This run uses the ASAP7 PDK with modified .lib files. The gates' delay, capacitance and power values were changed, so the results differ from those of the original ASAP7. The other PDK files (.lef, .gds, wire RC) are unchanged.

==> src/rtl/pll_reset_ctrl.sv <==
// pll_reset_ctrl: sequences the iCE40 PLL reset, waits for lock, qualifies
// lock as stable and only then releases the downstream system reset.
// Runs on the board reference clock; recovers from lock loss, lock timeout
// and software relock requests without outside help.
module pll_reset_ctrl #(
  parameter int RESET_CYCLES  = 16,
  parameter int LOCK_TIMEOUT  = 4096,
  parameter int STABLE_CYCLES = 256,
  parameter int CNT_W         = 16,
  parameter int LOSS_W        = 8
) (
  input  logic              clock,
  input  logic              rst_n,
  input  logic              pll_lock,
  input  logic              relock_req,
  output logic              pll_resetb,
  output logic              sys_rst_n,
  output logic              ready,
  output logic [1:0]        state,
  output logic [LOSS_W-1:0] lock_loss_count,
  output logic              timeout_seen
);

  typedef enum logic [1:0] {
    ST_PLL_RESET = 2'd0,
    ST_WAIT_LOCK = 2'd1,
    ST_STABILIZE = 2'd2,
    ST_RUN       = 2'd3
  } state_t;

  // Terminal counts; the counter starts at 0 on entry to each phase.
  localparam logic [CNT_W-1:0] RESET_LAST   = CNT_W'(RESET_CYCLES - 1);
  localparam logic [CNT_W-1:0] TIMEOUT_LAST = CNT_W'(LOCK_TIMEOUT - 1);
  localparam logic [CNT_W-1:0] STABLE_LAST  = CNT_W'(STABLE_CYCLES - 1);

  state_t           state_q;
  state_t           state_next;
  logic [CNT_W-1:0] cnt_q;
  logic [CNT_W-1:0] cnt_next;
  logic             lock_meta;
  logic             lock_s;
  logic             loss_event;
  logic             timeout_event;

  // Free-running two-flop synchronizer for the asynchronous PLL lock.
  always_ff @(posedge clock or negedge rst_n) begin
    if (!rst_n) begin
      lock_meta <= 1'b0;
      lock_s    <= 1'b0;
    end else begin
      lock_meta <= pll_lock;
      lock_s    <= lock_meta;
    end
  end

  // Next-state and counter logic; relock_req overrides every other transition.
  always_comb begin
    state_next    = state_q;
    cnt_next      = cnt_q;
    loss_event    = 1'b0;
    timeout_event = 1'b0;
    if (relock_req) begin
      state_next = ST_PLL_RESET;
      cnt_next   = '0;
    end else begin
      case (state_q)
        ST_PLL_RESET: begin
          if (cnt_q == RESET_LAST) begin
            state_next = ST_WAIT_LOCK;
            cnt_next   = '0;
          end else begin
            cnt_next = cnt_q + 1'b1;
          end
        end
        ST_WAIT_LOCK: begin
          // Lock wins over a timeout landing in the same cycle.
          if (lock_s) begin
            state_next = ST_STABILIZE;
            cnt_next   = '0;
          end else if (cnt_q == TIMEOUT_LAST) begin
            state_next    = ST_PLL_RESET;
            cnt_next      = '0;
            timeout_event = 1'b1;
          end else begin
            cnt_next = cnt_q + 1'b1;
          end
        end
        ST_STABILIZE: begin
          // A lock drop on the final count cycle still disqualifies.
          if (!lock_s) begin
            state_next = ST_WAIT_LOCK;
            cnt_next   = '0;
          end else if (cnt_q == STABLE_LAST) begin
            state_next = ST_RUN;
            cnt_next   = '0;
          end else begin
            cnt_next = cnt_q + 1'b1;
          end
        end
        ST_RUN: begin
          cnt_next = '0;
          if (!lock_s) begin
            state_next = ST_PLL_RESET;
            loss_event = 1'b1;
          end
        end
        default: begin
          state_next = ST_PLL_RESET;
          cnt_next   = '0;
        end
      endcase
    end
  end

  // State, counter and outputs; outputs are decoded from the next state so
  // they change on the same edge as the state register.
  always_ff @(posedge clock or negedge rst_n) begin
    if (!rst_n) begin
      state_q         <= ST_PLL_RESET;
      cnt_q           <= '0;
      pll_resetb      <= 1'b0;
      sys_rst_n       <= 1'b0;
      ready           <= 1'b0;
      lock_loss_count <= '0;
      timeout_seen    <= 1'b0;
    end else begin
      state_q    <= state_next;
      cnt_q      <= cnt_next;
      pll_resetb <= (state_next != ST_PLL_RESET);
      sys_rst_n  <= (state_next == ST_RUN);
      ready      <= (state_next == ST_RUN);
      if (loss_event && (lock_loss_count != {LOSS_W{1'b1}})) begin
        lock_loss_count <= lock_loss_count + 1'b1;
      end
      if (timeout_event) begin
        timeout_seen <= 1'b1;
      end
    end
  end

  assign state = state_q;

endmodule
==> config.mk <==
export PLATFORM = asap7
export DESIGN_NAME = pll_reset_ctrl
export DESIGN_NICKNAME = d
export VERILOG_FILES = /design/src/rtl/pll_reset_ctrl.sv
export SDC_FILE = /design/constraint.sdc
export NUM_CORES = 1
export LEC_CHECK = 0
export BUFFER_PORTS_ARGS = -buffer_cell BUFx4_ASAP7_75t_R
export CAP_MARGIN = 20
export CORE_UTILIZATION = 30
export CORNER = TC
export CTS_CLUSTER_DIAMETER = 25
export DETAILED_ROUTE_END_ITERATION = 12
export PLACE_DENSITY = 0.55
export REMOVE_ABC_BUFFERS = 1
export SYNTH_ARGS = -nofsm -noshare
export SYNTH_HDL_FRONTEND = slang
export SYNTH_SLANG_ARGS = --single-unit
export TC_NLDM_LIB_FILES = /design/modified/asap7sc7p5t_AO_RVT_TT_nldm_211120.lib /design/modified/asap7sc7p5t_INVBUF_RVT_TT_nldm_220122.lib /design/modified/asap7sc7p5t_OA_RVT_TT_nldm_211120.lib /design/modified/asap7sc7p5t_SIMPLE_RVT_TT_nldm_211120.lib /design/modified/asap7sc7p5t_SEQ_RVT_TT_nldm_220123.lib
export TNS_END_PERCENT = 1
==> constraint.sdc <==
# times in ps, capacitances in fF
create_clock -name clock -period 580 [get_ports clock]
set_input_delay 29 -clock clock [delete_from_list [all_inputs] [get_ports clock]]
set_output_delay 29 -clock clock [all_outputs]
set_load 1 [all_outputs]
==> asap7_excerpts/config.mk <==
# From asap7/config.mk (excerpt)
# The design's config.mk overrides what is set with ?=.
export DONT_USE_CELLS          = *x1p*_ASAP7* *xp*_ASAP7*
export DONT_USE_CELLS          += SDF* ICG*
export IO_PLACER_H             ?= M4
export IO_PLACER_V             ?= M5
export PLACE_DENSITY ?= 0.60
export MIN_ROUTING_LAYER       ?= M2
export MIN_CLK_ROUTING_LAYER   ?= M4
export MAX_ROUTING_LAYER       ?= M7
==> asap7_excerpts/tech.lef <==
# From asap7/lef/asap7_tech_1x_201209.lef (excerpt)
LAYER M2
  TYPE ROUTING ;
  DIRECTION HORIZONTAL ;
  WIDTH 0.018 ;
  PITCH 0.045 0.036 ;
END M2
LAYER M3
  TYPE ROUTING ;
  DIRECTION VERTICAL ;
  PITCH 0.036 ;
  WIDTH 0.018 ;
END M3
LAYER M4
  TYPE ROUTING ;
  DIRECTION HORIZONTAL ;
  PITCH 0.048 ;
  WIDTH 0.024 ;
END M4
LAYER M5
  TYPE ROUTING ;
  DIRECTION VERTICAL ;
  PITCH 0.048 ;
  WIDTH 0.024 ;
END M5
LAYER M6
  TYPE ROUTING ;
  DIRECTION HORIZONTAL ;
  PITCH 0.064 ;
  WIDTH 0.032 ;
END M6
LAYER M7
  TYPE ROUTING ;
  DIRECTION VERTICAL ;
  PITCH 0.064 ;
  WIDTH 0.032 ;
  TYPE ROUTING ;
  DIRECTION VERTICAL ;
END M7
# From asap7/lef/asap7sc7p5t_28_R_1x_220121a.lef (excerpt)
SITE asap7sc7p5t
  CLASS CORE ;
  SIZE 0.054 BY 0.270 ;
END asap7sc7p5t
==> asap7_excerpts/setRC.tcl <==
# From asap7/setRC.tcl (excerpt)
# Resistance in kohm and capacitance in fF, per um of wire. Final timing uses extracted values instead.
set_layer_rc -layer M2 -resistance 4.62311E-02 -capacitance 1.84542E-01
set_layer_rc -layer M3 -resistance 3.63251E-02 -capacitance 1.53955E-01
set_layer_rc -layer M4 -resistance 2.03083E-02 -capacitance 1.89434E-01
set_layer_rc -layer M5 -resistance 1.93005E-02 -capacitance 1.71593E-01
set_layer_rc -layer M6 -resistance 1.18619E-02 -capacitance 1.76146E-01
set_layer_rc -layer M7 -resistance 1.25311E-02 -capacitance 1.47030E-01
set_wire_rc -signal -resistance 3.23151E-02 -capacitance 1.73323E-01
set_wire_rc -clock -resistance 5.13971E-02 -capacitance 1.44549E-01
==> asap7_excerpts/modified/cells.lib <==
/* modified .lib (not the original values) */
/* Excerpt of the modified library that the flow read. Cells: for some kinds of gate, the type with
   the most instances after synthesis (run 1). Some cells of the worst setup path after layout (run
   1) are included. Some of that path's arcs have their delay table, with only the index points near
   the path's slews and loads. Where several tables fit an arc's edges, the slowest sets its delay;
   tables that set no delay on this path are left out. The other tables are samples, cut to their
   first index points. All files have the units and conditions of the first. Everything else is left
   out. */
/* /design/modified/asap7sc7p5t_AO_RVT_TT_nldm_211120.lib (modified) */
library (asap7sc7p5t_AO_RVT_TT_nldm_211120) {
  delay_model : table_lookup;
  capacitive_load_unit (1,ff);
  leakage_power_unit : "1pW";
  time_unit : "1ps";
  voltage_unit : "1V";
  input_threshold_pct_fall : 50;
  input_threshold_pct_rise : 50;
  nom_voltage : 0.7;
  output_threshold_pct_fall : 50;
  output_threshold_pct_rise : 50;
  slew_lower_threshold_pct_fall : 10;
  slew_lower_threshold_pct_rise : 10;
  slew_upper_threshold_pct_fall : 90;
  slew_upper_threshold_pct_rise : 90;
  lu_table_template (delay_template_7x7_x1) {
    variable_1 : input_net_transition;
    variable_2 : total_output_net_capacitance;
  }
  cell (AO21x1_ASAP7_75t_R) {
    area : 0.08748;
    leakage_power () {
      value : 232.959;
    }
    pin (Y) {
      direction : output;
      function : "(A1 * A2) + (B)";
      timing () {
        related_pin : "A1";
        timing_sense : positive_unate;
        timing_type : combinational;
        cell_rise (delay_template_7x7_x1) {
          index_1 ("5, 10, 20");
          index_2 ("0.72, 1.44, 2.88");
          values ( \
            "13.6311, 16.3065, 21.1681", \
            "14.5368, 17.211, 22.068", \
            "16.2006, 18.8775, 23.7445" \
          );
        }
      }
    }
    pin (A1) {
      direction : input;
      capacitance : 0.606067;
    }
    pin (A2) {
      direction : input;
      capacitance : 0.621322;
    }
    pin (B) {
      direction : input;
      capacitance : 0.622103;
    }
  }
}
/* /design/modified/asap7sc7p5t_INVBUF_RVT_TT_nldm_220122.lib (modified) */
library (asap7sc7p5t_INVBUF_RVT_TT_nldm_211120) {
  lu_table_template (delay_template_7x7_x1) {
    variable_1 : input_net_transition;
    variable_2 : total_output_net_capacitance;
  }
  cell (BUFx2_ASAP7_75t_R) {
    area : 0.0729;
    leakage_power () {
      value : 311.051;
    }
    pin (Y) {
      direction : output;
      function : "A";
      timing () {
        related_pin : "A";
        timing_sense : positive_unate;
        timing_type : combinational;
        cell_rise (delay_template_7x7_x1) {
          index_1 ("5, 10, 20");
          index_2 ("1.44, 2.88, 5.76");
          values ( \
            "9.94068, 11.8869, 15.3941", \
            "10.9842, 12.8895, 16.4609", \
            "12.8805, 14.7987, 18.2904" \
          );
        }
      }
    }
    pin (A) {
      direction : input;
      capacitance : 0.560993;
    }
  }
  cell (INVx1_ASAP7_75t_R) {
    area : 0.04374;
    leakage_power () {
      value : 71.1107;
    }
    pin (Y) {
      direction : output;
      function : "!A";
      timing () {
        related_pin : "A";
        timing_sense : negative_unate;
        timing_type : combinational;
        cell_rise (delay_template_7x7_x1) {
          index_1 ("5, 10, 20");
          index_2 ("0.72, 1.44, 2.88");
          values ( \
            "6.00922, 8.56189, 13.5507", \
            "7.56844, 10.1058, 15.0622", \
            "10.0861, 13.2837, 18.4132" \
          );
        }
      }
    }
    pin (A) {
      direction : input;
      capacitance : 0.836903;
    }
  }
}
/* /design/modified/asap7sc7p5t_OA_RVT_TT_nldm_211120.lib (modified) */
library (asap7sc7p5t_OA_RVT_TT_nldm_211120) {
  lu_table_template (delay_template_7x7_x1) {
    variable_1 : input_net_transition;
    variable_2 : total_output_net_capacitance;
  }
  cell (OAI21x1_ASAP7_75t_R) {
    area : 0.11664;
    leakage_power () {
      value : 228.339;
    }
    pin (Y) {
      direction : output;
      function : "(!A1 * !A2) + (!B)";
      timing () {
        related_pin : "A1";
        timing_sense : negative_unate;
        timing_type : combinational;
        cell_rise (delay_template_7x7_x1) {
          index_1 ("5, 10, 20");
          index_2 ("0.72, 1.44");
          values ( \
            "5.99233, 7.64521", \
            "6.87219, 8.54166", \
            "8.69722, 10.4533" \
          );
        }
      }
    }
    pin (A1) {
      direction : input;
      capacitance : 1.40162;
    }
    pin (A2) {
      direction : input;
      capacitance : 1.20015;
    }
    pin (B) {
      direction : input;
      capacitance : 1.57587;
    }
  }
}
/* /design/modified/asap7sc7p5t_SIMPLE_RVT_TT_nldm_211120.lib (modified) */
library (asap7sc7p5t_SIMPLE_RVT_TT_nldm_211120) {
  lu_table_template (delay_template_7x7_x1) {
    variable_1 : input_net_transition;
    variable_2 : total_output_net_capacitance;
  }
  power_lut_template (power_template_7x7_x1) {
    variable_1 : input_transition_time;
    variable_2 : total_output_net_capacitance;
  }
  cell (AND2x4_ASAP7_75t_R) {
    area : 0.1458;
    pin (Y) {
      direction : output;
      function : "(A * B)";
      timing () {
        related_pin : "B";
        timing_sense : positive_unate;
        timing_type : combinational;
        cell_rise (delay_template_7x7_x1) {
          index_1 ("5, 10, 20");
          index_2 ("2.88, 5.76");
          values ( \
            "14.3802, 17.1465", \
            "15.5378, 18.2945", \
            "18.0004, 20.7501" \
          );
        }
      }
    }
    pin (A) {
      direction : input;
      capacitance : 1.0535;
    }
    pin (B) {
      direction : input;
      capacitance : 1.01601;
    }
  }
  cell (AND3x1_ASAP7_75t_R) {
    area : 0.08748;
    leakage_power () {
      value : 201.52;
    }
    pin (Y) {
      direction : output;
      function : "(A * B * C)";
    }
    pin (A) {
      direction : input;
      capacitance : 0.607448;
    }
    pin (B) {
      direction : input;
      capacitance : 0.569605;
    }
    pin (C) {
      direction : input;
      capacitance : 0.568859;
    }
  }
  cell (NAND2x1_ASAP7_75t_R) {
    area : 0.08748;
    leakage_power () {
      value : 121.343;
    }
    pin (Y) {
      direction : output;
      function : "(!A) + (!B)";
      timing () {
        related_pin : "A";
        timing_sense : negative_unate;
        timing_type : combinational;
        cell_rise (delay_template_7x7_x1) {
          index_1 ("5, 10, 20");
          index_2 ("0.72, 1.44");
          values ( \
            "8.40545, 10.8065", \
            "9.79493, 12.2747", \
            "12.7581, 15.1911" \
          );
        }
      }
      internal_power () {
        related_pin : "B";
        rise_power (power_template_7x7_x1) {
          index_1 ("5, 10");
          index_2 ("0.72, 1.44, 2.88");
          values ( \
            "0.207468, 0.215721, 0.222405", \
            "0.199306, 0.205772, 0.213251" \
          );
        }
      }
    }
    pin (A) {
      direction : input;
      capacitance : 1.23773;
    }
    pin (B) {
      direction : input;
      capacitance : 1.23791;
    }
  }
  cell (NOR2x1_ASAP7_75t_R) {
    area : 0.08748;
    leakage_power () {
      value : 114.888;
    }
    pin (Y) {
      direction : output;
      function : "(!A * !B)";
      timing () {
        related_pin : "A";
        timing_sense : negative_unate;
        timing_type : combinational;
        cell_rise (delay_template_7x7_x1) {
          index_1 ("5, 10");
          index_2 ("0.72, 1.44");
          values ( \
            "7.59685, 9.89336", \
            "8.8276, 11.1422" \
          );
        }
      }
    }
    pin (A) {
      direction : input;
      capacitance : 1.24169;
    }
    pin (B) {
      direction : input;
      capacitance : 1.2613;
    }
  }
  cell (OR3x1_ASAP7_75t_R) {
    area : 0.08748;
    leakage_power () {
      value : 229.185;
    }
    pin (Y) {
      direction : output;
      function : "(A) + (B) + (C)";
    }
    pin (A) {
      direction : input;
      capacitance : 0.804452;
    }
    pin (B) {
      direction : input;
      capacitance : 0.752164;
    }
    pin (C) {
      direction : input;
      capacitance : 0.752553;
    }
  }
  cell (OR3x2_ASAP7_75t_R) {
    area : 0.10206;
    pin (Y) {
      direction : output;
      function : "(A) + (B) + (C)";
      timing () {
        related_pin : "A";
        timing_sense : positive_unate;
        timing_type : combinational;
        cell_fall (delay_template_7x7_x1) {
          index_1 ("20, 40");
          index_2 ("5.76, 11.52");
          values ( \
            "42.4155, 52.367", \
            "47.8931, 57.8254" \
          );
        }
      }
    }
    pin (A) {
      direction : input;
      capacitance : 0.804386;
    }
    pin (B) {
      direction : input;
      capacitance : 0.749512;
    }
    pin (C) {
      direction : input;
      capacitance : 0.789439;
    }
  }
  cell (OR4x1_ASAP7_75t_R) {
    area : 0.10206;
    pin (Y) {
      direction : output;
      function : "(A) + (B) + (C) + (D)";
      timing () {
        related_pin : "D";
        timing_sense : positive_unate;
        timing_type : combinational;
        cell_fall (delay_template_7x7_x1) {
          index_1 ("10, 20, 40");
          index_2 ("1.44, 2.88");
          values ( \
            "37.5685, 43.5066", \
            "39.2653, 45.2028", \
            "42.3256, 48.233" \
          );
        }
      }
    }
    pin (A) {
      direction : input;
      capacitance : 0.810798;
    }
    pin (B) {
      direction : input;
      capacitance : 0.750523;
    }
    pin (C) {
      direction : input;
      capacitance : 0.744977;
    }
    pin (D) {
      direction : input;
      capacitance : 0.771436;
    }
  }
  cell (OR4x2_ASAP7_75t_R) {
    area : 0.11664;
    pin (Y) {
      direction : output;
      function : "(A) + (B) + (C) + (D)";
      timing () {
        related_pin : "B";
        timing_sense : positive_unate;
        timing_type : combinational;
        cell_fall (delay_template_7x7_x1) {
          index_1 ("20, 40");
          index_2 ("5.76, 11.52");
          values ( \
            "52.5955, 63.4034", \
            "56.8583, 67.6609" \
          );
        }
      }
    }
    pin (A) {
      direction : input;
      capacitance : 0.808183;
    }
    pin (B) {
      direction : input;
      capacitance : 0.750145;
    }
    pin (C) {
      direction : input;
      capacitance : 0.745721;
    }
    pin (D) {
      direction : input;
      capacitance : 0.769404;
    }
  }
  cell (TIEHIx1_ASAP7_75t_R) {
    area : 0.04374;
    leakage_power () {
      value : 1.79751;
    }
    pin (H) {
      direction : output;
      function : "1";
    }
  }
  cell (XNOR2x2_ASAP7_75t_R) {
    area : 0.16038;
    leakage_power () {
      value : 354.805;
    }
    pin (Y) {
      direction : output;
      function : "(A * B) + (!A * !B)";
      internal_power () {
        related_pin : "B";
        when : "!A";
        rise_power (power_template_7x7_x1) {
          index_1 ("5, 10");
          index_2 ("1.44, 2.88");
          values ( \
            "0.670877, 0.681615", \
            "0.665453, 0.675746" \
          );
        }
      }
    }
    pin (A) {
      direction : input;
      capacitance : 0.953202;
    }
    pin (B) {
      direction : input;
      capacitance : 0.921541;
    }
  }
  cell (XOR2x2_ASAP7_75t_R) {
    area : 0.16038;
    pin (Y) {
      direction : output;
      function : "(A * !B) + (!A * B)";
      timing () {
        related_pin : "B";
        timing_sense : negative_unate;
        timing_type : combinational;
        when : "A";
        cell_rise (delay_template_7x7_x1) {
          index_1 ("10, 20, 40");
          index_2 ("1.44, 2.88");
          values ( \
            "32.5612, 36.1622", \
            "35.8524, 39.453", \
            "41.4349, 45.098" \
          );
        }
      }
    }
    pin (A) {
      direction : input;
      capacitance : 0.90242;
    }
    pin (B) {
      direction : input;
      capacitance : 0.95259;
    }
  }
}
/* /design/modified/asap7sc7p5t_SEQ_RVT_TT_nldm_220123.lib (modified) */
library (asap7sc7p5t_SEQ_RVT_TT_nldm_220123) {
  lu_table_template (delay_template_7x7) {
    variable_1 : input_net_transition;
    variable_2 : total_output_net_capacitance;
  }
  power_lut_template (passive_power_template_7x1) {
    variable_1 : input_transition_time;
  }
  cell (DFFASRHQNx1_ASAP7_75t_R) {
    area : 0.37908;
    leakage_power () {
      value : 770.442;
    }
    pin (QN) {
      direction : output;
      function : "IQN";
      timing () {
        related_pin : "CLK";
        timing_sense : non_unate;
        timing_type : rising_edge;
        cell_fall (delay_template_7x7) {
          index_1 ("10, 20");
          index_2 ("2.88, 5.76");
          values ( \
            "51.7091, 61.7809", \
            "54.2297, 64.3033" \
          );
        }
      }
    }
    pin (CLK) {
      direction : input;
      capacitance : 0.425867;
      internal_power () {
        when : "(!D * !RESETN * !SETN * !QN)";
        rise_power (passive_power_template_7x1) {
          index_1 ("5, 10");
          values ( \
            "0.352458, 0.348623" \
          );
        }
      }
    }
    pin (D) {
      direction : input;
      capacitance : 0.516745;
    }
    pin (RESETN) {
      direction : input;
      capacitance : 0.680607;
    }
    pin (SETN) {
      direction : input;
      capacitance : 0.993094;
    }
    ff (IQN,IQNN) {
      clear : "!SETN";
      clocked_on : "CLK";
      next_state : "!D";
      preset : "!RESETN";
    }
  }
}
The following results are with the modified .lib, not the original.
# == After elaboration in Yosys (flattened, before gate mapping) ==
# Index checks and enable logic that the tools add are counted.
# op_classes
n_mux,22
eq_ne,8
n_reduce_logical,3
addsub,2
# ops
operator,n
2-to-1 mux 16 bit,6
one-hot mux 16 bit (4 select lines),1
adder 16 x 1 -> 16 bit (second input constant),1
equality test 16 x 12 -> 1 bit (second input constant),1
equality test 16 x 4 -> 1 bit (second input constant),1
equality test 16 x 8 -> 1 bit (second input constant),1
2-to-1 mux 2 bit,7
adder 8 x 1 -> 8 bit (second input constant),1
!= test 8 bit (second input constant),1
one-hot mux 2 bit (4 select lines),1
2-to-1 mux 1 bit,7
equality test 2 bit (second input constant),3
equality test 2 x 1 -> 1 bit (second input constant),1
logical NOT 2 bit,1
nonzero test 2 bit,1
logical AND 1 bit,1
# word_totals
output_inout_bits,14
ff_bits,31
input_bits,4
word_cells,43

# == Longest topological paths before layout ==
# Gate-level depths: netlist (run 1).
# logic_depth
ltp_word,6
mapped_depth,6

# == Least setup slack after synthesis (run 1) ==
# OpenSTA, ideal clock, no wires.
# synth_path
path_kind,flip-flop to flip-flop
start,register cnt_q[0]
end,register cnt_q[15]
slack_ps,320.6
path_stages_with_launch,6
synth_period_minus_slack_ps,259.4
required_time_ps,566.3
t_arrival_ps,245.8
path_cell_list,DFFASRHQNx1 OR4x2 OR3x2 OR4x1 XOR2x2 AND2x4
# synth_between
elab_chain_cells,5
# synth_lines
element,line_no,rtl
from (decl),38,logic [CNT_W-1:0] cnt_q;
from (signal assigned),128,cnt_q <= cnt_next;
adder 16 x 1 -> 16 bit (tied with other cells),"72, 85, 97",
"2-to-1 mux 16 bit, on equally long branches","93, 80",
"2-to-1 mux 16 bit, on equally long branches","90, 77",
one-hot mux 16 bit (4 select lines) *,66,case (state_q)
2-to-1 mux 16 bit *,62,if (relock_req) begin
named net cnt_next[15],39,logic [CNT_W-1:0] cnt_next;
# Mark *: on every way through the listed nets, which the timed path passes. The rest lies on a longest branch.
# A chain may end at the register's enable or synchronous reset.

# == Worst setup path after layout (run 1) ==
# Same ends and word-level chain as after synthesis.

# == Use of the excerpt's cells after synthesis (run 1) ==
# synth_cell_usage
lib_cell,n,total_area_um2
DFFASRHQNx1,31,11.751
INVx1,18,0.787
NAND2x1,13,1.137
AND3x1,12,1.050
OR3x1,8,0.700
XNOR2x2,7,1.123
XOR2x2,5,0.802
OAI21x1,5,0.583
OR4x1,5,0.510
NOR2x1,4,0.350
AO21x1,3,0.262
BUFx2,2,0.146
AND2x4,1,0.146
OR4x2,1,0.117
OR3x2,1,0.102
TIEHIx1,1,0.044
other types (9),21,2.420
total,138,22.030

# == Worst setup path after layout (run 1), arc by arc ==
# Extracted parasitics: loads include the wires, and delays are computed at the effective capacitance, not at the whole load.
# layout_path_start
path_kind,flip-flop to flip-flop
launch_clock_arrival_ps,27.4
# layout_path_arcs
lib_cell,arc,edges,input_wire_delay_ps,input_transition_ps,output_load_fF,arc_delay_ps,t_out_ps
DFFASRHQNx1,CLK to QN,rise to fall,0.0,15.6,4.45,58.5,85.8
OR4x2,B to Y,fall to fall,0.2,37.9,7.36,58.9,145.0
OR3x2,A to Y,fall to fall,1.1,36.0,7.18,48.7,194.7
OR4x1,D to Y,fall to fall,0.8,32.4,1.72,42.3,237.8
XOR2x2,B to Y,fall to rise,0.1,19.4,1.06,34.7,272.6
AND2x4,B to Y,rise to rise,0.1,10.3,0.55,13.4,286.1
# layout_capture
t_arrival_ps,286.1
required_time_ps,594.8
slack_ps,308.7

The following results are with the modified .lib, not the original.
==> results.md, run 1 <==
- Initial DRC Count: 24
- Largest net degree at the start of global routing: 32
- Die height: 10.6 um
- P&R area growth vs syn: 23.8%
- Yosys cell types: 25
- Max Clock Skew: 2.57 ps
- Post-DP HPWL: 243 um
- GR Overflow Total: 0
- Synth Cell Area: 22.0 um2
- Clk root buf: BUFx2
- Worst Path Max Fanout: 8
- Layout cell share with drive strength beyond 1: 0.277
- Final WL: 328 um
- CTS buffer count: 5
- Final hold viol count: 0
- Placer Congestion: 0.502
- Power Total: 0.0000896 W
- Vias in the first global route: 1238
- Power per cell area: 3290 nW/um2
- Setup TNS: 0 ps
- TritonCTS clock tree: done
- MaxCap Viol Count: 0
- Total clock sinks: 31
- DRC: 0
- NumNets Final: 194
- Min Tclk post-route: 271 ps
- Postcts setup bufs: 0
- Fin. max-slew vios: 0
- Cts repair resizes: 0
- Routed vias: 1343
- Synth Instances: 138
- I/O pin count: 18
- Drt wl/cell: 1.30 um
- CP required: 595 ps
- CTS Buffer Depth: 2
- Crit path launch type: flip-flop
- RSZ-0062 raised after global routing: no
- Kind of end point of the critical path: flip-flop
- Max Fclk: 3690 MHz
- Die Area: 112 um2
- Post-CTS Hold Buffers: 0
- Sequential area share after synthesis: 0.533
- Clock latency on the worst-skew pair: 28 ps
- CORE AREA: 71.4 um2
- Hold Crit Class: input pin to flip-flop
- Global-route wire length before repair: 556 um
- Via density: 5.31
- Setup violators final: 0
- Synthesized area per cell: 0.160 um2
- Buffers on Ports: 17
- Slew Limit Headroom: 0.849
- Initial Utilization: 0.308
- Worst Path Class, Setup: flip-flop to flip-flop
- Fillers: 367
- Routed Antenna Nets: 0
- Static Leak: 41.5 nW
- CTS clock-pin slew for the worst setup and hold paths: 16 ps
- Die X: 10.6 um
- Syn. warnings: 1
- Tcrit/Tclk final: 0.468
- VDD IR max: 0.891 mV
- Drt pass-1 iters: 2
- Aggregate global-route resource usage: 0.0398
- Num rows: 31
- CP Data Arrival Time: 286 ps
- H-tree depth: 2
- Synth Register Bits: 31
- Run status: finished, final reports clean
- Ant diodes: 0
- Worst-Margin Slew: 48.3 ps
## state kept, by name, summed over array words and instances (netlist names)
register and flops:
pll_resetb 1, cnt_q 16, lock_meta 1, state 2
lock_s 1, ready 1, timeout_seen 1, lock_loss_count 8
## cells by family after synthesis
group	share of synthesized area
flops	0.533
xor+xnor	0.0874
simple gates	0.256
compound gates	0.0788
other cells	0.00199
buf+inv	0.0424
## per-layer routing
layer  vias to the layer above  track usage  routed length [um]
M5                           0       0.0179                  16
M3                          41       0.0751                 159
M6                           0            0                   0
M1                         532            -                   -
M4                          16       0.0142                  14
M2                         754       0.0882                 137
M7                           -            0                   0
## Yosys cell counts
cell | n | area share
OAI21x1 | 5 | 0.026
DFFASRHQNx1 | 31 | 0.53
OA21x2 | 1 | 0.0046
NOR2x1 | 4 | 0.016
NAND2x2 | 1 | 0.0066
XOR2x2 | 5 | 0.036
INVx1 | 18 | 0.036
NAND2x1 | 13 | 0.052
AND2x2 | 6 | 0.024
AO21x1 | 3 | 0.012
OR2x4 | 1 | 0.0053
BUFx2 | 2 | 0.0066
OA211x2 | 3 | 0.016
AND3x1 | 12 | 0.048
OR4x1 | 5 | 0.023
OA31x2 | 2 | 0.020
TIEHIx1 | 1 | 0.0020
OR4x2 | 1 | 0.0053
OR2x2 | 1 | 0.0040
XNOR2x2 | 7 | 0.051
AND2x4 | 1 | 0.0066
OR3x2 | 1 | 0.0046
OR5x1 | 3 | 0.016
AND4x1 | 3 | 0.014
OR3x1 | 8 | 0.032
## stage by stage
stage	hold WS [ps]	instances	worst slack [ps]	utilization	instance area [um2]
floorplan	13.1	166	321	-	23.2
global placement	34.3	245	314	0.374	26.7
detailed placement	34.3	245	312	0.374	26.7
CTS	1.97	253	309	0.382	27.3
global route	0.164	253	300	0.382	27.3
finish	2.70	253	309	0.382	27.3
## critical path, stage by stage, from the launching register on
cell	delay, ps
DFFASRHQNx1	58
OR4x2	59
OR3x2	49
OR4x1	42
XOR2x2	35
AND2x4	13
## power breakdown
part	total, W	internal (W)	switching (W)	leakage [nW]
registers	0.0000520	0.0000510	0.000000979	12.5
logic	0.00000634	0.00000246	0.00000385	28.0
clock network	0.0000313	0.0000120	0.0000193	1.00
## area by class of cell
class / instances / area, um2 / share of cell area
multi-input combinational: 86 / 9.30 / 0.341
timing repair buffer: 17 / 1.74 / 0.0636
tap: 62 / 1.81 / 0.0663
tie: 31 / 1.36 / 0.0497
clock inverter: 2 / 0.0875 / 0.00321
clock buffer: 6 / 0.437 / 0.0160
sequential: 31 / 11.8 / 0.431
inverter: 18 / 0.787 / 0.0289
## layout by cell type (no fill, tap or decap), types with 3 or more instances in the layout
| master | netlist | layout |
|---|---|---|
| DFFASRHQNx1 | 31 | 31 |
| TIEHIx1 | 1 | 31 |
| INVx1 | 18 | 20 |
| BUFx4 | 0 | 17 |
| NAND2x1 | 13 | 13 |
| AND3x1 | 12 | 12 |
| OR3x1 | 8 | 8 |
| XNOR2x2 | 7 | 7 |
| AND2x2 | 6 | 6 |
| BUFx2 | 2 | 6 |
| OR4x1 | 5 | 5 |
| OAI21x1 | 5 | 5 |
| XOR2x2 | 5 | 5 |
| NOR2x1 | 4 | 4 |
| AND4x1 | 3 | 3 |
| OA211x2 | 3 | 3 |
| AO21x1 | 3 | 3 |
| OR5x1 | 3 | 3 |
## worst paths after layout
path                            startpoint  cells past startpoint                 end  slack (ps)
min in group asynchronous            rst_n                      1  lock_loss_count[2]           4
worst max register to register    cnt_q[0]                      5           cnt_q[15]         309
worst max-delay path              cnt_q[0]                      5           cnt_q[15]         309
max in group asynchronous            rst_n                      1            cnt_q[3]         564
worst min register to register   lock_meta                      1              lock_s          36
worst min-delay path              pll_lock                      1           lock_meta           3
(Power assumes the default switching activity.)
==> inputs of run 2 (changes only) <==
--- a/config.mk
+++ b/config.mk
@@ -11,7 +11,7 @@
 export CORNER = TC
 export CTS_CLUSTER_DIAMETER = 25
 export DETAILED_ROUTE_END_ITERATION = 12
-export PLACE_DENSITY = 0.55
+export PLACE_DENSITY = 0.57
 export REMOVE_ABC_BUFFERS = 1
 export SYNTH_ARGS = -nofsm -noshare
 export SYNTH_HDL_FRONTEND = slang
==> constraint.sdc (replaced) <==
# times in ps, capacitances in fF
create_clock -name clock -period 220 [get_ports clock]
set_input_delay 11 -clock clock [delete_from_list [all_inputs] [get_ports clock]]
set_output_delay 11 -clock clock [all_outputs]
set_load 1 [all_outputs]
The following results are with the modified .lib, not the original.
==> results.md, run 2 (synthesized netlist as in run 1, its figures left out) <==
- Die X: 10.6 um
- Critical Path, Cell by Cell: OR4x2 -> OR3x2 -> OR4x1 -> XOR2x2 -> AND2x4
- Routed Antenna Nets: 0
- Clock latency on the worst-skew pair: 28 ps
- Routed vias: 1519
- CP max-delay cell: DFFASRHQNx1
- Final WL: 359 um
- Initial Utilization: 0.308
- Run status: finished, violations left
- CP Data Arrival Time: 236 ps
- Power per cell area: 8530 nW/um2
- GR Overflow Total: 0
- Worst-Margin Slew: 74.1 ps
- H-tree depth: 2
- Gate power share: 0.088
- Setup WS pre-CTS: -1.45 ps
- Clock Power Share: 0.399
- NumNets Final: 234
- Vias in the first global route: 1400
- Post-DP HPWL: 271 um
- VDD IR max: 2.25 mV
- CP required: 235 ps
- MaxCap Viol Count: 0
- Initial DRC Count: 48
- Reg2reg start: cnt_q[2]
- Crit path launch type: flip-flop
- Slew Limit Headroom: 0.769
- Fin. max-slew vios: 0
- Min Tclk post-route: 221 ps
- Fillers: 374
- Sw Share: 0.248
- P&R area growth vs syn: 40.6%
- Total clock sinks: 31
- Final worst slack: -1.15 ps
- Die height: 10.6 um
- Largest net degree at the start of global routing: 32
- Sequential fraction of design power: 0.514
- Top reg by flops: cnt_q
- Kind of end point of the critical path: flip-flop
- CTS Buffer Depth: 2
- Clk root buf: BUFx2
- Die Area: 112 um2
- DRC: 0
- Drt wl/cell: 1.23 um
- Setup violators final: 2
- Dpl cell area: 29.7 um2
- CORE AREA: 71.4 um2
- Final hold viol count: 0
- Static Leak: 59.8 nW
- Bufs and invs on worst path: 0
- Commonest non-fill, non-tap cell in the layout: BUFx3
- CTS clock-pin slew for the worst setup and hold paths: 16 ps
- Num rows: 31
- CTS buffer count: 5
- Worst Path Class, Setup: flip-flop to flip-flop
- I/O pin count: 18
- CP top delay family: simple AND/OR/NAND/NOR gates
- Reg2Reg Setup Slack: -1 ps
- Drt pass-1 iters: 3
- Final instance area: 31.0 um2
- Layout cell share with drive strength beyond 1: 0.411
- Max reg flops: 16
- Worst Path Max Fanout: 2
- Critical path origin: cnt_q[2]
- Aggregate global-route resource usage: 0.0424
- Hold_sp: pll_lock
- Hold Crit Class: input pin to flip-flop
- Via density: 5.18
- Buffers on Ports: 17
- Ant diodes: 0
- Setup TNS: -1.69 ps
- Max Fclk: 4520 MHz
- RSZ-0062 raised after global routing: yes
- Tcrit/Tclk final: 1.01
- Internal Dissipation: 0.000199 W
- TritonCTS clock tree: done
- Max Clock Skew: 2.44 ps
- CP max stage delay: 47 ps
- Violated checks: negative setup slack
- Sw power: 0.0000656 W
- Most frequent cells in the layout: BUFx3 (34), DFFASRHQNx1 (31), TIEHIx1 (31), INVx1 (18), BUFx4 (17)
- Placer Congestion: 0.537
- Global-route wire length before repair: 608 um
[run 2: cell types whose count changed in the layout (fill, tap and decap cells not counted)]
cell	delta
BUFx10	+1
BUFx2	+5
BUFx3	+34
BUFx4f	+1
BUFx6f	+1
INVx1	-2
[run 2: worst min-delay path, stage by stage]
cell,delay (ps)
BUFx2,9
BUFx4,13
BUFx2,10
[run 2: what timing repair did]
action,4_1_cts,5_1_grt
endpoints found under the hold margin,32,0
pin swaps,5,2
hold buffers,4,0
endpoints found under the setup margin,2,15
setup buffers,3,0
resized for setup,0,1
[run 2: path summary, 6_finish.rpt]
path | cells past startpoint | end
worst max-delay path | 5 | cnt_q[15]
worst min-delay path | 3 | lock_meta
worst min register to register | 1 | lock_s
worst max register to register | 5 | cnt_q[15]
min in group asynchronous | 3 | lock_loss_count[7]
max in group asynchronous | 3 | cnt_q[5]
[run 2: per-stage QoR]
step / hold slack (ps) / power, W / util / instances
floorplan: -4.87 / 0.000152 / - / 166
finish: 3.90 / 0.000264 / 0.434 / 293
CTS: 3.30 / 0.000267 / 0.433 / 293
global placement: 16.4 / 0.000159 / 0.416 / 278
global route: 2.42 / 0.000273 / 0.434 / 293
detailed placement: 16.5 / 0.000159 / 0.416 / 278
[run 2: power by group through the flow]
stage / Combinational [W] / Sequential (W) / Clock [W]
floorplan: 0.0000114 / 0.000140 / 0
detailed placement: 0.0000200 / 0.000139 / 0
global placement: 0.0000198 / 0.000139 / 0
finish: 0.0000232 / 0.000136 / 0.000105
global route: 0.0000247 / 0.000136 / 0.000113
CTS: 0.0000232 / 0.000136 / 0.000108
[run 2: area by class of cell]
type | instances | area [um2] | share of cell area
Sequential cell | 31 | 11.8 | 0.379
Tap cell | 62 | 1.81 | 0.0584
Tie cell | 31 | 1.36 | 0.0438
Clock buffer | 8 | 0.714 | 0.0231
Multi-Input combinational cell | 86 | 9.30 | 0.300
Inverter | 18 | 0.787 | 0.0254
Timing Repair Buffer | 57 | 5.26 | 0.170
[run 2: layer usage]
metal / vias to the layer above / GRT usage / routed length (um)
M1: 612 / - / -
M2: 830 / 0.0983 / 148
M3: 58 / 0.0782 / 174
M4: 19 / 0.0120 / 20
M5: 0 / 0.0198 / 16
M6: 0 / 0 / 0
M7: - / 0 / 0
==> inputs of run 3 (changes only) <==
--- a/config.mk
+++ b/config.mk
@@ -5,13 +5,13 @@
 export SDC_FILE = /design/constraint.sdc
 export NUM_CORES = 1
 export LEC_CHECK = 0
-export BUFFER_PORTS_ARGS = -buffer_cell BUFx4_ASAP7_75t_R
+export BUFFER_PORTS_ARGS = -buffer_cell BUFx2_ASAP7_75t_R
 export CAP_MARGIN = 20
-export CORE_UTILIZATION = 30
+export CORE_UTILIZATION = 52
 export CORNER = TC
 export CTS_CLUSTER_DIAMETER = 25
 export DETAILED_ROUTE_END_ITERATION = 12
-export PLACE_DENSITY = 0.57
+export PLACE_DENSITY = 0.83
 export REMOVE_ABC_BUFFERS = 1
 export SYNTH_ARGS = -nofsm -noshare
 export SYNTH_HDL_FRONTEND = slang
The following results are with the modified .lib, not the original.
==> results.md, run 3 (synthesized netlist as in run 1, its figures left out) <==
- Reg2reg end: cnt_q[15]
- CP max stage delay: 48 ps
- CP Capture Point: cnt_q[15]
- MaxCap Viol Count: 0
- Power per cell area: 8630 nW/um2
- Die Area: 72.4 um2
- Setup TNS: -7.02 ps
- Max reg flops: 16
- Initial Utilization: 0.547
- Final hold viol count: 0
- Largest net degree at the start of global routing: 32
- Hold_sp: relock_req
- Num rows: 23
- Final WL: 387 um
- I/O pin count: 18
- R2R cell count: 5
- M4 WL: 31 um
- Sw power: 0.0000649 W
- Die height: 8.51 um
- Tcrit/Tclk final: 1.01
- GR Overflow Total: 0
- Drt wl/cell: 1.42 um
- RSZ-0062 raised after global routing: yes
- Clock Power Share: 0.381
- Most frequent cells in the layout: DFFASRHQNx1 (31), TIEHIx1 (31), BUFx3 (31), BUFx2 (27), INVx1 (19)
- CP top delay family: simple AND/OR/NAND/NOR gates
- Die X: 8.51 um
- Final worst slack: -3.06 ps
- Violated checks: negative setup slack
- Sequential fraction of design power: 0.535
- CTS buffer count: 5
- Crit path launch type: flip-flop
- Slew Limit Headroom: 0.766
- Cts repair resizes: 0
- Routed vias: 1564
- Fin. max-slew vios: 0
- Total clock sinks: 31
- CTS clock-pin slew for the worst setup and hold paths: 16 ps
- CTS Buffer Depth: 2
- CP Data Arrival Time: 238 ps
- Power Total: 0.000254 W
- Static Leak: 53.5 nW
- M2 wire length: 128 um
- Kind of end point of the critical path: flip-flop
- Via density: 5.75
- Gate power share: 0.085
- Run status: finished, violations left
- Worst-Margin Slew: 74.8 ps
- Initial DRC Count: 7
- Reg2Reg Setup Slack: -3 ps
- Aggregate global-route resource usage: 0.0718
- Setup WS pre-CTS: -8.71 ps
- Top reg by flops: cnt_q
- Ant diodes: 0
- Layout cell share with drive strength beyond 1: 0.394
- Critical Path, Cell by Cell: OR4x2 -> OR3x2 -> OR4x1 -> XOR2x2 -> AND2x4
- P&R area growth vs syn: 33.8%
- Reg2reg start: cnt_q[3]
- Min Tclk post-route: 223 ps
- Routed Antenna Nets: 0
- TritonCTS clock tree: done
- Fillers: 185
- M3 wire len: 209 um
- Critical path origin: cnt_q[3]
- Hold Crit Class: input pin to flip-flop
- Max Fclk: 4480 MHz
- CP required: 235 ps
- VDD IR max: 3.15 mV
- H-tree depth: 2
- CORE AREA: 40.2 um2
- Max Clock Skew: 2.51 ps
- Bufs and invs on worst path: 0
- Clock latency on the worst-skew pair: 28 ps
- Worst Path Max Fanout: 2
- Post-DP HPWL: 297 um
- Internal Dissipation: 0.000189 W
- NumNets Final: 230
- Buffers on Ports: 17
- DRC: 0
- Stages on the worst setup path: 5
- Vias in the first global route: 1471
- CP max-delay cell: DFFASRHQNx1
- Worst Path Class, Setup: flip-flop to flip-flop
- Clk root buf: BUFx2
- Drt pass-1 iters: 3
- Setup violators final: 6
- Global-route wire length before repair: 621 um
- Sw Share: 0.255
- Placer Congestion: 0.473
==> run 3: metal layers <==
metal | part of all wire | global-route usage | up-vias
M6 | 0 | 0 | 0
M2 | 0.33 | 0.137 | 855
M1 | - | - | 603
M5 | 0.041 | 0.0344 | 0
M4 | 0.080 | 0.0226 | 15
M7 | 0 | 0 | -
M3 | 0.54 | 0.157 | 91
==> run 3: worst min path at each step <==
stage | to | depth (start not counted) | slack (ps)
after floorplan | cnt_q[0] | 0 | -5
final | timeout_seen | 3 | 2
after CTS | cnt_q[6] | 2 | 0.5
after detailed placement | lock_meta | 1 | 12
after global placement | lock_meta | 1 | 12
after global routing | timeout_seen | 3 | 2
==> run 3: repair_timing <==
item | in CTS | in global routing
endpoints found under the hold margin | 32 | 3
pin swaps | 8 | 1
hold buffers | 4 | 1
setup buffers | 3 | 0
setup endpoints to repair | 4 | 18
==> run 3: per-stage QoR <==
| step | util | area (um2) | hold slack, ps | cells |
|---|---|---|---|---|
| after floorplan | - | 23.2 | -4.87 | 166 |
| after global placement | 0.701 | 28.2 | 12.2 | 257 |
| after detailed placement | 0.701 | 28.2 | 12.2 | 257 |
| after CTS | 0.730 | 29.4 | 0.469 | 271 |
| after global routing | 0.732 | 29.5 | 2.38 | 272 |
| final | 0.732 | 29.5 | 2.36 | 272 |
==> run 3: power groups by stage <==
stage | registers, W | logic [W] | clock network (W)
after floorplan | 0.000140 | 0.0000114 | 0
after global placement | 0.000139 | 0.0000190 | 0
after detailed placement | 0.000139 | 0.0000192 | 0
after CTS | 0.000136 | 0.0000210 | 0.0000982
after global routing | 0.000136 | 0.0000227 | 0.000103
final | 0.000136 | 0.0000216 | 0.0000967
==> run 3: tightest hold or removal path, stage by stage <==
cell and delay, ps:
BUFx2 9, OR5x1 15, NAND2x1 6
==> run 3: layout make-up <==
class | instances | area, um2 | area share
inverters | 18 | 0.787 | 0.0267
repair buffers | 53 | 4.32 | 0.146
well taps | 46 | 1.34 | 0.0455
clock inverters | 1 | 0.0437 | 0.00148
multi-input cells | 86 | 9.30 | 0.316
tie cells | 31 | 1.36 | 0.0460
flip-flops and latches | 31 | 11.8 | 0.399
clock buffers | 6 | 0.569 | 0.0193
